==> config.mk <==
export PLATFORM = ihp-sg13g2
export DESIGN_NAME = sram_mem_responder_flat
export DESIGN_NICKNAME = d
export VERILOG_FILES = /design/src/rtl/sram_mem_responder_if.sv /design/src/rtl/sram_mem_responder.sv /design/src/flat_wrapper.sv
export SDC_FILE = /design/constraint.sdc
export NUM_CORES = 1
export LEC_CHECK = 0
export ABC_AREA = 1
export ABC_CLOCK_PERIOD_IN_PS = 2700
export BUFFER_PORTS_ARGS = -buffer_cell sg13g2_buf_2
export CORE_MARGIN = 25
export CORE_UTILIZATION = 34
export CTS_CLUSTER_DIAMETER = 120
export DETAILED_ROUTE_END_ITERATION = 10
export PLACE_DENSITY = 0.54
export REMOVE_ABC_BUFFERS = 1
export SYNTH_ARGS = -nofsm -noshare
export SYNTH_HDL_FRONTEND = slang
export SYNTH_SLANG_ARGS = --single-unit
export TNS_END_PERCENT = 1
==> constraint.sdc <==
create_clock -name clk -period 2.7 [get_ports clk]
set_clock_uncertainty 0.05 [all_clocks]
set_input_delay 0.135 -clock clk [delete_from_list [all_inputs] [get_ports clk]]
set_output_delay 0.135 -clock clk [all_outputs]
set_load 0.02 [all_outputs]
==> src/rtl/sram_mem_responder_if.sv <==
// MEM-stage data-memory request bus between the core (master) and the SRAM responder (slave).
interface sram_mem_responder_if;
    logic        wr_en;
    logic        rd_en;
    logic [31:0] address;
    logic [31:0] write_data;
    logic [31:0] read_data;
    logic        ready;

    modport master (output wr_en, rd_en, address, write_data, input read_data, ready);
    modport slave  (input wr_en, rd_en, address, write_data, output read_data, ready);
endinterface

==> src/rtl/sram_mem_responder.sv <==
// Serves MEM-stage word reads/writes against a 16-bit async SRAM as two half-word
// accesses followed by a programmable settle period; ~ready freezes the pipeline.
module sram_mem_responder #(
    parameter logic [31:0] BASE_ADDR   = 32'd1024,
    parameter int unsigned WAIT_CYCLES = 2
) (
    input  logic                 clk,
    input  logic                 rst,
    sram_mem_responder_if.slave  mem,
    output logic [17:0]          sram_addr,
    output logic [15:0]          sram_dq_out,
    input  logic [15:0]          sram_dq_in,
    output logic                 sram_dq_oe,
    output logic                 sram_we_n
);

    localparam logic [2:0] IDLE  = 3'd0;
    localparam logic [2:0] WR_LO = 3'd1;
    localparam logic [2:0] WR_HI = 3'd2;
    localparam logic [2:0] RD_LO = 3'd3;
    localparam logic [2:0] RD_HI = 3'd4;
    localparam logic [2:0] WAIT  = 3'd5;
    localparam logic [2:0] DONE  = 3'd6;

    localparam logic [3:0] WAIT_INIT = 4'(WAIT_CYCLES);

    logic [2:0]  state;
    logic [3:0]  cnt;
    logic [16:0] widx;
    logic [31:0] data_q;
    logic [16:0] widx_next;

    // Word index of the offset into SRAM space; wraps mod 2^32 with no range check.
    assign widx_next = 17'((mem.address - BASE_ADDR) >> 2);

    always_ff @(posedge clk) begin
        if (rst) begin
            state         <= IDLE;
            cnt           <= '0;
            widx          <= '0;
            data_q        <= '0;
            mem.read_data <= '0;
        end else begin
            case (state)
                IDLE: begin
                    if (mem.wr_en || mem.rd_en) begin
                        state  <= mem.wr_en ? WR_LO : RD_LO;
                        widx   <= widx_next;
                        data_q <= mem.write_data;
                    end
                end
                WR_LO: state <= WR_HI;
                WR_HI: begin
                    state <= WAIT;
                    cnt   <= WAIT_INIT;
                end
                RD_LO: begin
                    mem.read_data[15:0] <= sram_dq_in;
                    state               <= RD_HI;
                end
                RD_HI: begin
                    mem.read_data[31:16] <= sram_dq_in;
                    state                <= WAIT;
                    cnt                  <= WAIT_INIT;
                end
                WAIT: begin
                    // A count of 0 or 1 both finish here, so WAIT always lasts max(WAIT_CYCLES,1).
                    if (cnt <= 4'd1) begin
                        state <= DONE;
                        cnt   <= '0;
                    end else begin
                        cnt <= cnt - 4'd1;
                    end
                end
                DONE:    state <= IDLE;
                default: state <= IDLE;
            endcase
        end
    end

    always_comb begin
        sram_addr   = '0;
        sram_dq_out = '0;
        sram_dq_oe  = 1'b0;
        sram_we_n   = 1'b1;
        mem.ready   = 1'b0;
        case (state)
            IDLE: mem.ready = ~(mem.wr_en | mem.rd_en);
            WR_LO: begin
                sram_addr   = {widx, 1'b0};
                sram_dq_out = data_q[15:0];
                sram_dq_oe  = 1'b1;
                sram_we_n   = 1'b0;
            end
            WR_HI: begin
                sram_addr   = {widx, 1'b1};
                sram_dq_out = data_q[31:16];
                sram_dq_oe  = 1'b1;
                sram_we_n   = 1'b0;
            end
            RD_LO:   sram_addr = {widx, 1'b0};
            RD_HI:   sram_addr = {widx, 1'b1};
            DONE:    mem.ready = 1'b1;
            default: ;
        endcase
    end

endmodule

==> src/flat_wrapper.sv <==
// flat-port wrapper written by rule: the top's interface ports become plain ports
module sram_mem_responder_flat 
#(
    parameter logic [31:0] BASE_ADDR   = 32'd1024,
    parameter int unsigned WAIT_CYCLES = 2
)
  (clk, rst, sram_addr, sram_dq_out, sram_dq_in, sram_dq_oe, sram_we_n, mem_wr_en, mem_rd_en, mem_address, mem_write_data, mem_read_data, mem_ready);
  sram_mem_responder_if mem_i ();
  input  logic clk;
  input  logic rst;
  output logic [17:0] sram_addr;
  output logic [15:0] sram_dq_out;
  input  logic [15:0] sram_dq_in;
  output logic sram_dq_oe;
  output logic sram_we_n;
  input wire logic [$bits(mem_i.wr_en)-1:0] mem_wr_en;
  input wire logic [$bits(mem_i.rd_en)-1:0] mem_rd_en;
  input wire logic [$bits(mem_i.address)-1:0] mem_address;
  input wire logic [$bits(mem_i.write_data)-1:0] mem_write_data;
  output wire logic [$bits(mem_i.read_data)-1:0] mem_read_data;
  output wire logic [$bits(mem_i.ready)-1:0] mem_ready;
  assign mem_i.wr_en = mem_wr_en;
  assign mem_i.rd_en = mem_rd_en;
  assign mem_i.address = mem_address;
  assign mem_i.write_data = mem_write_data;
  assign mem_read_data = mem_i.read_data;
  assign mem_ready = mem_i.ready;
  sram_mem_responder #(.BASE_ADDR(BASE_ADDR), .WAIT_CYCLES(WAIT_CYCLES)) u_core (.clk(clk), .rst(rst), .mem(mem_i), .sram_addr(sram_addr), .sram_dq_out(sram_dq_out), .sram_dq_in(sram_dq_in), .sram_dq_oe(sram_dq_oe), .sram_we_n(sram_we_n));
endmodule
-- Word-level counts from Yosys, hierarchy flattened
Cells that the tools add are included.
- register bits after elaboration: 88
- input port bits: 84
- output and inout port bits: 69
- logic and storage cells: 38
- add/sub/neg operators: 2
- magnitude comparators: 1
- equality and inequality tests: 8
- multiplexer cells: 11
- bitwise logic cells: 2
- reduce and logical (&&, ||, !) cells: 8
- operator list (cell ; count):
    $pmux 18 s2 ; 1
    $pmux 16 s2 ; 1
    $sub 19x11->19 const B ; 1
    $pmux 3 s5 ; 1
    $eq 3x3->1 const B ; 3
    $pmux 4 s2 ; 1
    $eq 3x2->1 const B ; 2
    $mux 3 ; 2
    $reduce_or 2->1 ; 3
    $le 4x1->1 const B ; 1
    $mux 4 ; 1
    $ne 2x1->1 const B ; 2
    $reduce_and 2->1 ; 2
    $sub 4x1->4 const B ; 1
    $eq 3x1->1 const B ; 1
    $logic_not 3->1 ; 1
    $mux 1 ; 2
    $mux 2 ; 1
    $pmux 1 s2 ; 1
    $reduce_bool 2->1 ; 1
    $logic_or 1x1->1 ; 1
    $not 1->1 ; 1
    $or 1x1->1 ; 1

-- Longest topological paths before layout
Gate-level depths: netlist of run 1.
- depth in word-level cells: 3
- depth in mapped cells: 8
- gate-level depth less buffers: 8

-- Least setup slack after synthesis of run 1
No wires, ideal clock.
- path type: flip-flop to output port
- start point: register u_core.state[1]
- end point: output sram_addr[10]
- data arrival time: 997 ps
- required time: 2515 ps
- path slack: 1518 ps
- cell stages (with the launch flop): 9
- path buffers: 1
- path through: dfrbpq_1 > nor2b_1 > inv_1 > nor2_2 > nor2b_2 > inv_2 > nor2_2 > buf_2 > nor2_1
- cells in the longest elaborated chain, start to end: 3
- elaborated cells on any way between the ends: 7
- classes of those cells: 4 x eq/ne; 1 x mux; 2 x reduce/logical
- RTL lines (element ; line ; text):
    start: declaration ; sram_mem_responder.sv:27 ; logic [2:0] state;
    start signal: assignment ; sram_mem_responder.sv:47 ; state <= mem.wr_en ? WR_LO : RD_LO;
    $eq 3x2->1 (tied with other cells) ; sram_mem_responder.sv:87 ; case (state)
    $reduce_or 2->1 (no line) ; -- ;
    $pmux 18 s2 (*) ; sram_mem_responder.sv:87 ;
    end: declaration ; flat_wrapper.sv:11 ; output logic [17:0] sram_addr;
Every way passes the cells marked *; elsewhere a longest branch is shown, timed or not.

-- Worst setup path in the final report of run 1
- start point: register u_core.state[1]
- end point: output sram_addr[17]
Same word-level chain as after synthesis.

==> run summary, run 1 <==
status -> finished, violations left
violated checks -> max-fanout violations
worst hold path stage count -> 3
Total Nets Final -> 867
largest net degree at the start of global routing -> 17
share of cells above drive strength 1 -> 0.2079
DRT iter0 DRCs -> 121
Synthesis Warnings -> 1
Core ar. -> 21170 um^2
first-pass GRT wire length -> 25.24 mm
Clk Latency, worst-skew pair -> 290 ps
Synth Cell Area -> 7474 um^2
critical path launch point type -> flop
pins over their fanout limit -> 1
DRC -> 0
Chip Width -> 198.3 um
count of input and output buffers -> 137
Die Y -> 198.3 um
antenna violations before repair -> 0
RSZ-0062 raised after global routing -> false
die area -> 39310 um^2
Cell variety after synth -> 24
Req. time, crit path -> 2520 ps
maximum achievable frequency -> 589.4 MHz
syn_area_per_cell -> 15.60 um^2
critical path arrival -> 1510 ps
maxcap violations -> 0
H-Tree Depth -> 4
detailed-router iteration count before antenna repair -> 4
maximum vdd drop -> 4.457 mV
kind of end point of the critical path -> primary output
Max Root-Sink Buffers -> 2
Placed Area -> 9444 um^2
CP max FO -> 8
WL final -> 16.89 mm
Routability Congestion -> 0.5392
tap cells -> 0
Initial Utilization -> 0.3531
fin. max-slew vios -> 0
CTS Root Cell -> buf_8
#FFs+latches synth -> 88
Synth top area share -> 0.5768
Slew HR -> 0.9150
largest cells by area after synthesis -> dfrbpq_1 58%, o21ai_1 12%, a21oi_1 11%, inv_1 6.6%, nand2_1 2.7%
DR vias -> 3774
Post-CTS Setup Inserts -> 0
final setup violation count -> 0
Clock transition at path regs -> 30 ps
antenna-violating nets left -> 0
Reg2Reg Depth -> 8
Final Hold Vio Count -> 0
IO Count -> 153
Final min period -> 1697 ps
Setup TNS -> 0 ps
leakage -> 701.4 nW
n_diodes -> 0
sequential area share after synthesis -> 0.5768
worst slew pin tran -> 213.1 ps
WL per Instance -> 21.41 um
Crit Path Class -> flop to primary output
Hold Worst Slack -> 12.95 ps
pwr dens -> 422.7 nW/um^2
vias in the first global route -> 3892
Global Route Usage Sum -> 0.05715
Top FF cell, synth -> dfrbpq_1
CTS sink cnt -> 88
Area growth, synth to finish -> 47.24%
GRT overflow -> 0
crit share post-route -> 0.6284
Min-Delay Path Class -> input pin to flop
post-DP HPWL -> 13.69 mm
total CTS buffers -> 17
TritonCTS clock tree -> built
row count -> 38
DR vias/cell -> 4.783
Post-Syn Instances -> 479
Final Instance Area -> 11000 um^2
Synth area leader -> dfrbpq_1
==> flip-flops by register name (all words and copies together), names as in the netlist <==
name and count:
u_core.data_q 32, u_core.mem.read_data 32, u_core.widx 17, u_core.cnt 4, u_core.state 3
==> logic make-up (layout without fill, tap and decap cells) <==
kind of cell	Yosys count	in the layout	share of synthesized area
other	1	88	0.0009711
buffers and inverters	120	343	0.09517
XOR/XNOR	6	6	0.01165
AO/OA/AOI/OAI	187	187	0.2282
AND/OR/NAND/NOR	77	77	0.08716
flip-flops	88	88	0.5768
==> timing repair <==
item	CTS	global route
hold endpoints to repair	58	1
hold buffers	46	1
endpoints found under the setup margin	0	0
resized for setup	0	0
==> path summary, 6_finish.rpt <==
path / to / slack, ps / start
setup reg to reg: u_core.widx[0] / 1160 / u_core.state[2]
hold reg to reg: u_core.cnt[3] / 220 / u_core.cnt[3]
hold / removal: u_core.mem.read_data[2] / 10 / sram_dq_in[2]
setup / recovery: sram_addr[17] / 1000 / u_core.state[1]
==> synth_stat cells (2+ instances only) <==
cell	number
inv_1	91
nor3_2	2
a21oi_1	87
o21ai_1	98
xnor2_1	5
nor2b_2	2
buf_1	25
nand2_1	28
dfrbpq_1	88
nand3_1	2
nor2b_1	11
nor3_1	4
nor2_2	4
buf_2	3
nor2_1	19
nor4_1	2
==> power by group <==
group | switching (mW) | internal [mW]
Clock | 0.414 | 0.894
Sequential | 0.0873 | 2.20
Combinational | 0.659 | 0.392
Total | 1.16 | 3.49
==> routing by layer <==
| layer | routed length [um] | share of wire | up-vias | global-route usage |
|---|---|---|---|---|
| Metal1 | - | - | 2137 | - |
| Metal2 | 9671 | 0.57 | 1613 | 0.1473 |
| Metal3 | 7123 | 0.42 | 24 | 0.08778 |
| Metal4 | 97 | 0.0057 | 0 | 0 |
| Metal5 | 0 | 0 | - | 0 |
==> area by class of cell <==
cell class                      count  area (um^2)
Multi-Input combinational cell    270         2444
Sequential cell                    88         4311
Timing Repair Buffer              226         2315
Inverter                           92        502.6
Fill cell                        1251        10160
Clock inverter                      8        43.55
Tie cell                           88        638.7
Clock buffer                       17        749.3
==> placed cells by master (no fill, tap or decap), drive strengths merged <==
master,instances
a21o,1
a21oi,87
a221oi,1
buf,196
dfrbpq,88
dlygate4sd3,47
inv,100
nand2,29
nand2b,1
nand3,2
nand3b,1
nor2,23
nor2b,13
nor3,6
nor4,2
o21ai,98
tiehi,88
xnor2,5
xor2,1
==> stage by stage <==
stage | cells | total power, mW | setup slack [ps] | utilization
floorplan | 538 | 2.907 | 253.9 | -
global placement | 717 | 3.305 | 1177 | 0.4462
detailed placement | 717 | 3.330 | 1139 | 0.4462
CTS | 788 | 4.699 | 959.1 | 0.5191
global route | 789 | 4.876 | 828.1 | 0.5199
finish | 789 | 4.651 | 1003 | 0.5199
==> critical path: stages (launching register included) <==
cell      delay (ps)
dfrbpq_1         210
nor2b_1          150
inv_1             60
nor2_2           180
nor2b_2           90
inv_2             60
nor2_2            50
buf_1            180
nor2_1           110
buf_2            130
Note: power is estimated with default switching activity, not from simulation.
==> run 2: changes to the inputs <==
ABC_CLOCK_PERIOD_IN_PS = 1600   (was 2700)
clock period = 1.6 ns   (was 2.7 ns; I/O delays follow)
==> run 2 against run 1 <==
The run still ends with max-fanout violations unresolved. Count of clock-buffer cells in the layout did not move. Wire length increased by 4.6%. Sequential cell count unchanged. Combinational power up 78%. Global-route usage increased by 0.40 points. Sequential power up 69%. Critical path type unchanged. Largest power group unchanged.
==> run summary, run 2 (synthesis results as in run 1) <==
count of input and output buffers -> 137 (unchanged)
RSZ-0062 raised after global routing -> true
Req. time, crit path -> 1470 ps (-1050 ps)
Min-Delay Path Class -> input pin to flop
maximum vdd drop -> 7.976 mV (+79%)
final setup violation count -> 0 (unchanged)
Hold Worst Slack -> 25.22 ps (+12.27 ps)
crit path launch -> u_core.state[0]
pins over their fanout limit -> 1 (unchanged)
worst hold path stage count -> 5 (+2)
Total Nets Final -> 898 (+3.6%)
hold path start -> mem_address[18]
slowest stage cell, crit path -> dfrbpq_1
reg2reg end -> u_core.mem.read_data[7]
footprint of the multi-input gates -> 2451 um^2 (+0.30%)
Reg2Reg Depth -> 7 (-1)
row count -> 38 (unchanged)
total CTS buffers -> 17 (unchanged)
Initial Utilization -> 0.3531 (unchanged)
n_diodes -> 0 (unchanged)
fin. max-slew vios -> 0 (unchanged)
status -> finished, violations left
largest registers -> u_core.data_q x32, u_core.mem.read_data x32, u_core.widx x17
detailed-router iteration count before antenna repair -> 4 (unchanged)
setup slack, reg-to-reg -> 360 ps (-800 ps)
critical path depth in cells -> 6 (-3)
antenna violations before repair -> 0 (unchanged)
Chip Width -> 198.3 um (unchanged)
violated checks -> max-fanout violations
WL per Instance -> 21.54 um (+0.61%)
CTS Root Cell -> buf_8
Reg2Reg Launch Point -> u_core.state[0]
TritonCTS clock tree -> built
CTS sink cnt -> 88 (unchanged)
commonest non-fill, non-tap cell in the layout -> buf_2
Final Hold Vio Count -> 0 (unchanged)
pwr dens -> 693.1 nW/um^2 (+64%)
fill count -> 1208 (-3.4%)
Crit Path Class -> flop to primary output
area occupied by registers -> 4311 um^2 (unchanged)
maximum achievable frequency -> 681.3 MHz
Setup crit end -> sram_dq_out[6]
Max Root-Sink Buffers -> 2 (unchanged)
maxcap violations -> 0 (unchanged)
share of cells above drive strength 1 -> 0.2134 (+0.005557)
crit path buf inv count -> 3 (-1)
die area -> 39310 um^2 (unchanged)
kind of end point of the critical path -> primary output
Global Route Usage Sum -> 0.06112 (+0.003974)
Core ar. -> 21170 um^2 (unchanged)
DR vias/cell -> 4.771 (-0.26%)
critical path launch point type -> flop
CP max FO -> 7 (-1)
leading cell types in the layout, fill and taps excluded -> 144 x buf_2, 99 x inv_1, 98 x o21ai_1, 88 x dfrbpq_1, 88 x tiehi
H-Tree Depth -> 4 (unchanged)
crit share post-route -> 0.9174
Clk Latency, worst-skew pair -> 300 ps (about the same)
worst slew pin tran -> 211.6 ps (-1.511 ps)
leakage -> 687.1 nW (-2.0%)
Area growth, synth to finish -> 53.27%
Routability Congestion -> 0.5390 (about the same)
critical-path cell list -> inv_1 -> nor2_1 -> nand2_2 -> buf_1 -> o21ai_1 -> buf_2
IO Count -> 153 (unchanged)
largest net degree at the start of global routing -> 17 (unchanged)
first-pass GRT wire length -> 27.01 mm (+7.0%)
Util after Layout -> 0.5411 (+0.02126)
WL final -> 17.66 mm (+4.6%)
DRC -> 0 (unchanged)
Final min period -> 1468 ps
DR vias -> 3912 (+3.7%)
vias in the first global route -> 4174 (+7.2%)
Slew HR -> 0.9156 (about the same)
placed cell count -> 725 (+1.1%)
DRT iter0 DRCs -> 125 (+3.3%)
critical path arrival -> 1340 ps (-170 ps)
antenna-violating nets left -> 0 (unchanged)
Final Non-Filler Cells -> 820 (+3.9%)
crit-path max cell delay -> 220 ps (about the same)
Clock transition at path regs -> 30 ps (about the same)
CP top delay family -> buffers and inverters
Die Y -> 198.3 um (unchanged)
tap cells -> 0 (unchanged)
Power Total -> 7.939 mW (+71%)
GRT overflow -> 0 (unchanged)
post-DP HPWL -> 13.92 mm (+1.7%)
-- run 2: cell types whose count changed in the layout (fill, tap and decap cells not counted), sizes merged --
cell / previous run / this run
buf: 196 / 207
dlygate4sd3: 47 / 67
-- run 2: where the power goes --
part	switching, mW	total, mW	internal [mW]
Sequential	0.151	3.87	3.72
Clock	0.689	2.20	1.51
Combinational	1.12	1.87	0.746
-- run 2: per-stage QoR --
stage / setup TNS [ps] / instance area, um^2 / setup slack [ps]
2_1_floorplan: -24900 / 7896 / -846.1
3_3_place_gp: 0 / 9529 / 330.3
3_5_place_dp: 0 / 9529 / 308.4
4_1_cts: 0 / 11440 / 24.99
5_1_grt: -6.696 / 11450 / -6.696
6_report: 0 / 11450 / 132.2
-- run 2: area by class of cell --
type / count / share of cell area
clock inverter: 8 / 0.003802
sequential: 88 / 0.3764
clock buffer: 17 / 0.06542
timing repair buffer: 257 / 0.2408
inverter: 92 / 0.04388
multi-input combinational: 270 / 0.2140
tie: 88 / 0.05576
-- run 2: routing by layer --
metal	GRT usage	up-vias	wire length, um
Metal2	0.1617	1675	10210
Metal1	-	2209	-
Metal5	0	-	0
Metal3	0.09068	28	7310
Metal4	0	0	137
-- run 2: worst min-delay path, cell delays in order --
cell,delay [ps]
buf_2,60
nand2_1,50
nand2_1,40
nor2b_1,40
nor2b_2,40
-- run 2: what timing repair did --
item / CTS / global route
endpoints found under the hold margin: 85 / 0
resized for setup: 0 / 5
setup endpoints to repair: 16 / 31
setup buffers: 3 / 0
hold buffers: 67 / 0
pin swaps: 1 / 0
-- run 2: how the worst min path moves through the flow --
stage,to,slack [ps]
floorplan,u_core.state[2],80
global placement,u_core.widx[8],190
detailed placement,u_core.widx[8],200
CTS,u_core.widx[16],10
global route,u_core.widx[16],20
finish,u_core.widx[16],30
==> run 3: changes to the inputs <==
CORE_UTILIZATION = 52   (was 34)
CTS_BUF_LIST = sg13g2_buf_8   (was unset)
PLACE_DENSITY = 0.79   (was 0.54)
==> run 3 against run 2 <==
Wire length is 8.9% lower. Register-to-register slack barely moved. Maximum frequency is 1.4% higher. Sequential cell count is the same. First-iteration DRC count is 47% higher. Cell count decreased by 8.2%. The flow still finishes with violations (max-fanout violations). Global-route usage up 1.5 points. Count of clock-buffer cells in the layout unchanged.
==> run summary, run 3 (synthesis results as in run 1) <==
Util after Layout -> 0.7227 (+0.1815)
Max Root-Sink Buffers -> 2 (unchanged)
Area growth, synth to finish -> 34.89%
Initial Utilization -> 0.5358 (+0.1827)
Metal3 WL -> 6.585 mm (-9.9%)
CTS Root Cell -> buf_8
Req. time, crit path -> 1470 ps (about the same)
CTS sink cnt -> 88 (unchanged)
Core ar. -> 13950 um^2 (-34%)
Chip Width -> 169.9 um (-14%)
DRT iter0 DRCs -> 184 (+47%)
pwr dens -> 689.5 nW/um^2 (-0.52%)
fin. max-slew vios -> 0 (unchanged)
antenna violations before repair -> 0 (unchanged)
critical path launch point type -> flop
Metal2 WL -> 9.301 mm (-8.9%)
n_diodes -> 0 (unchanged)
vias in the first global route -> 3837 (-8.1%)
Die Y -> 169.9 um (-14%)
Final Hold Vio Count -> 0 (unchanged)
Power Total -> 6.951 mW (-12%)
Global Route Usage Sum -> 0.07639 (+0.01527)
DR vias/cell -> 4.861 (+1.9%)
Min-Delay Path Class -> input pin to flop
Gate power share -> 0.253 (+0.017)
leading cell types in the layout, fill and taps excluded -> 139 x buf_2, 99 x inv_1, 98 x o21ai_1, 88 x dfrbpq_1, 88 x tiehi
maximum vdd drop -> 9.603 mV (+20%)
RSZ-0062 raised after global routing -> false
max layer used -> Metal4
crit path launch -> u_core.state[1]
Net Switching -> 1.795 mW (-8.6%)
footprint of the multi-input gates -> 2448 um^2 (-0.15%)
pins over their fanout limit -> 1 (unchanged)
WL final -> 16.09 mm (-8.9%)
largest net degree at the start of global routing -> 17 (unchanged)
die area -> 28860 um^2 (-27%)
crit share post-route -> 0.9048 (-0.01261)
Clock transition at path regs -> 30 ps (about the same)
maxcap violations -> 0 (unchanged)
Metal4 wire len -> 201 um (+47%)
Routability Congestion -> 0.5342 (-0.89%)
TritonCTS clock tree -> built
Total Nets Final -> 831 (-7.5%)
Clk Latency, worst-skew pair -> 220 ps (-80 ps)
reg2reg end -> u_core.widx[3]
dpl ws -> 338.2 ps (+29.88 ps)
Post-CTS Setup Inserts -> 0 (-3)
maximum achievable frequency -> 690.8 MHz (+1.4%)
violated checks -> max-fanout violations
fill count -> 702 (-42%)
critical path arrival -> 1320 ps (-20 ps)
row count -> 31 (-18%)
Sw Ratio -> 0.2582 (+0.01098)
final setup margin -> 152.4 ps (+20.17 ps)
antenna-violating nets left -> 0 (unchanged)
worst hold path stage count -> 3 (-2)
first-pass GRT wire length -> 24.86 mm (-8.0%)
IO Count -> 153 (unchanged)
area occupied by registers -> 4311 um^2 (unchanged)
Crit Path Class -> flop to primary output
leakage -> 294.2 nW (-57%)
commonest non-fill, non-tap cell in the layout -> buf_2
DRC -> 0 (unchanged)
setup slack, reg-to-reg -> 360 ps (about the same)
Clk pwr share -> 0.191 (-0.086)
Slew HR -> 0.9132 (-0.002411)
largest registers -> u_core.data_q x32, u_core.mem.read_data x32, u_core.widx x17
WL per Instance -> 21.36 um (-0.81%)
internal power -> 5.156 mW (-14%)
detailed-router iteration count before antenna repair -> 4 (unchanged)
Setup crit end -> sram_addr[13]
Reg2Reg Launch Point -> u_core.state[2]
GRT overflow -> 0 (unchanged)
status -> finished, violations left
Reg2Reg Depth -> 7 (unchanged)
kind of end point of the critical path -> primary output
count of input and output buffers -> 137 (unchanged)
Flop pwr share -> 0.556 (+0.069)
tap cells -> 0 (unchanged)
H-Tree Depth -> 4 (unchanged)
CP max FO -> 8 (+1)
post-DP HPWL -> 13.22 mm (-5.0%)
total CTS buffers -> 17 (unchanged)
worst slew pin tran -> 217.7 ps (+6.045 ps)
share of cells above drive strength 1 -> 0.2244 (+0.01102)
DR vias -> 3660 (-6.4%)
final setup violation count -> 0 (unchanged)
Final min period -> 1448 ps (-20.17 ps)
-- run 3: changes by cell type in the layout (fill, tap and decap cells not counted), moves of 4 or more --
| cell | change |
|---|---|
| dlygate4sd3_1 | -58 |
| buf_16 | -16 |
| buf_8 | +16 |
| buf_2 | -5 |
| buf_1 | -4 |
-- run 3: worst min-delay path by stage --
stage                     slack, ps       startpoint                 endpoint
after floorplan                  80              rst          u_core.state[2]
after global placement          200  mem_address[10]           u_core.widx[8]
after detailed placement        200  mem_address[10]           u_core.widx[8]
after CTS                       0.6    sram_dq_in[9]  u_core.mem.read_data[9]
after global routing              4   mem_address[7]           u_core.widx[5]
final                            10   mem_address[8]           u_core.widx[6]
-- run 3: power by group through the flow --
stage               Clock [mW]  Sequential [mW]  Combinational, mW
finish                    1.33             3.87               1.76
global route              1.44             3.90               1.97
CTS                       1.36             3.87               1.74
detailed placement           0             3.90               1.72
global placement             0             3.88               1.66
floorplan                    0             3.94              0.969
-- run 3: timing repair --
action / CTS / global route
gates resized for setup: 0 / 4
hold endpoints to repair: 13 / 1
endpoints found under the setup margin: 0 / 11
hold buffers: 8 / 1
-- run 3: worst max-delay path, stage by stage, from the launching register on --
cell and delay, ps:
dfrbpq_1 220, nor2_1 70, nand2_1 110, nor2b_2 170, inv_2 70, nor2_2 180, buf_1 140, nor2b_1 40
buf_2 100
-- run 3: per-stage QoR --
stage / hold WS (ps) / cells / cell area [um^2] / TNS, ps
2_1_floorplan: 82.72 / 538 / 7896 / -24900
3_3_place_gp: 195.6 / 719 / 9469 / 0
3_5_place_dp: 202.1 / 719 / 9469 / 0
4_1_cts: 0.5913 / 752 / 10040 / 0
5_1_grt: 3.980 / 753 / 10080 / 0
6_report: 11.30 / 753 / 10080 / 0
-- run 3: layout make-up --
| cell class | instances | share of cell area |
|---|---|---|
| Inverter | 92 | 0.04986 |
| Sequential cell | 88 | 0.4276 |
| Timing Repair Buffer | 190 | 0.1722 |
| Clock inverter | 8 | 0.004320 |
| Tie cell | 88 | 0.06335 |
| Multi-Input combinational cell | 270 | 0.2428 |
| Clock buffer | 17 | 0.03978 |
-- run 3: per-layer routing --
metal,GRT usage,vias to the layer above
Metal5,0,-
Metal4,0,0
Metal3,0.1136,34
Metal2,0.2021,1554
Metal1,-,2072
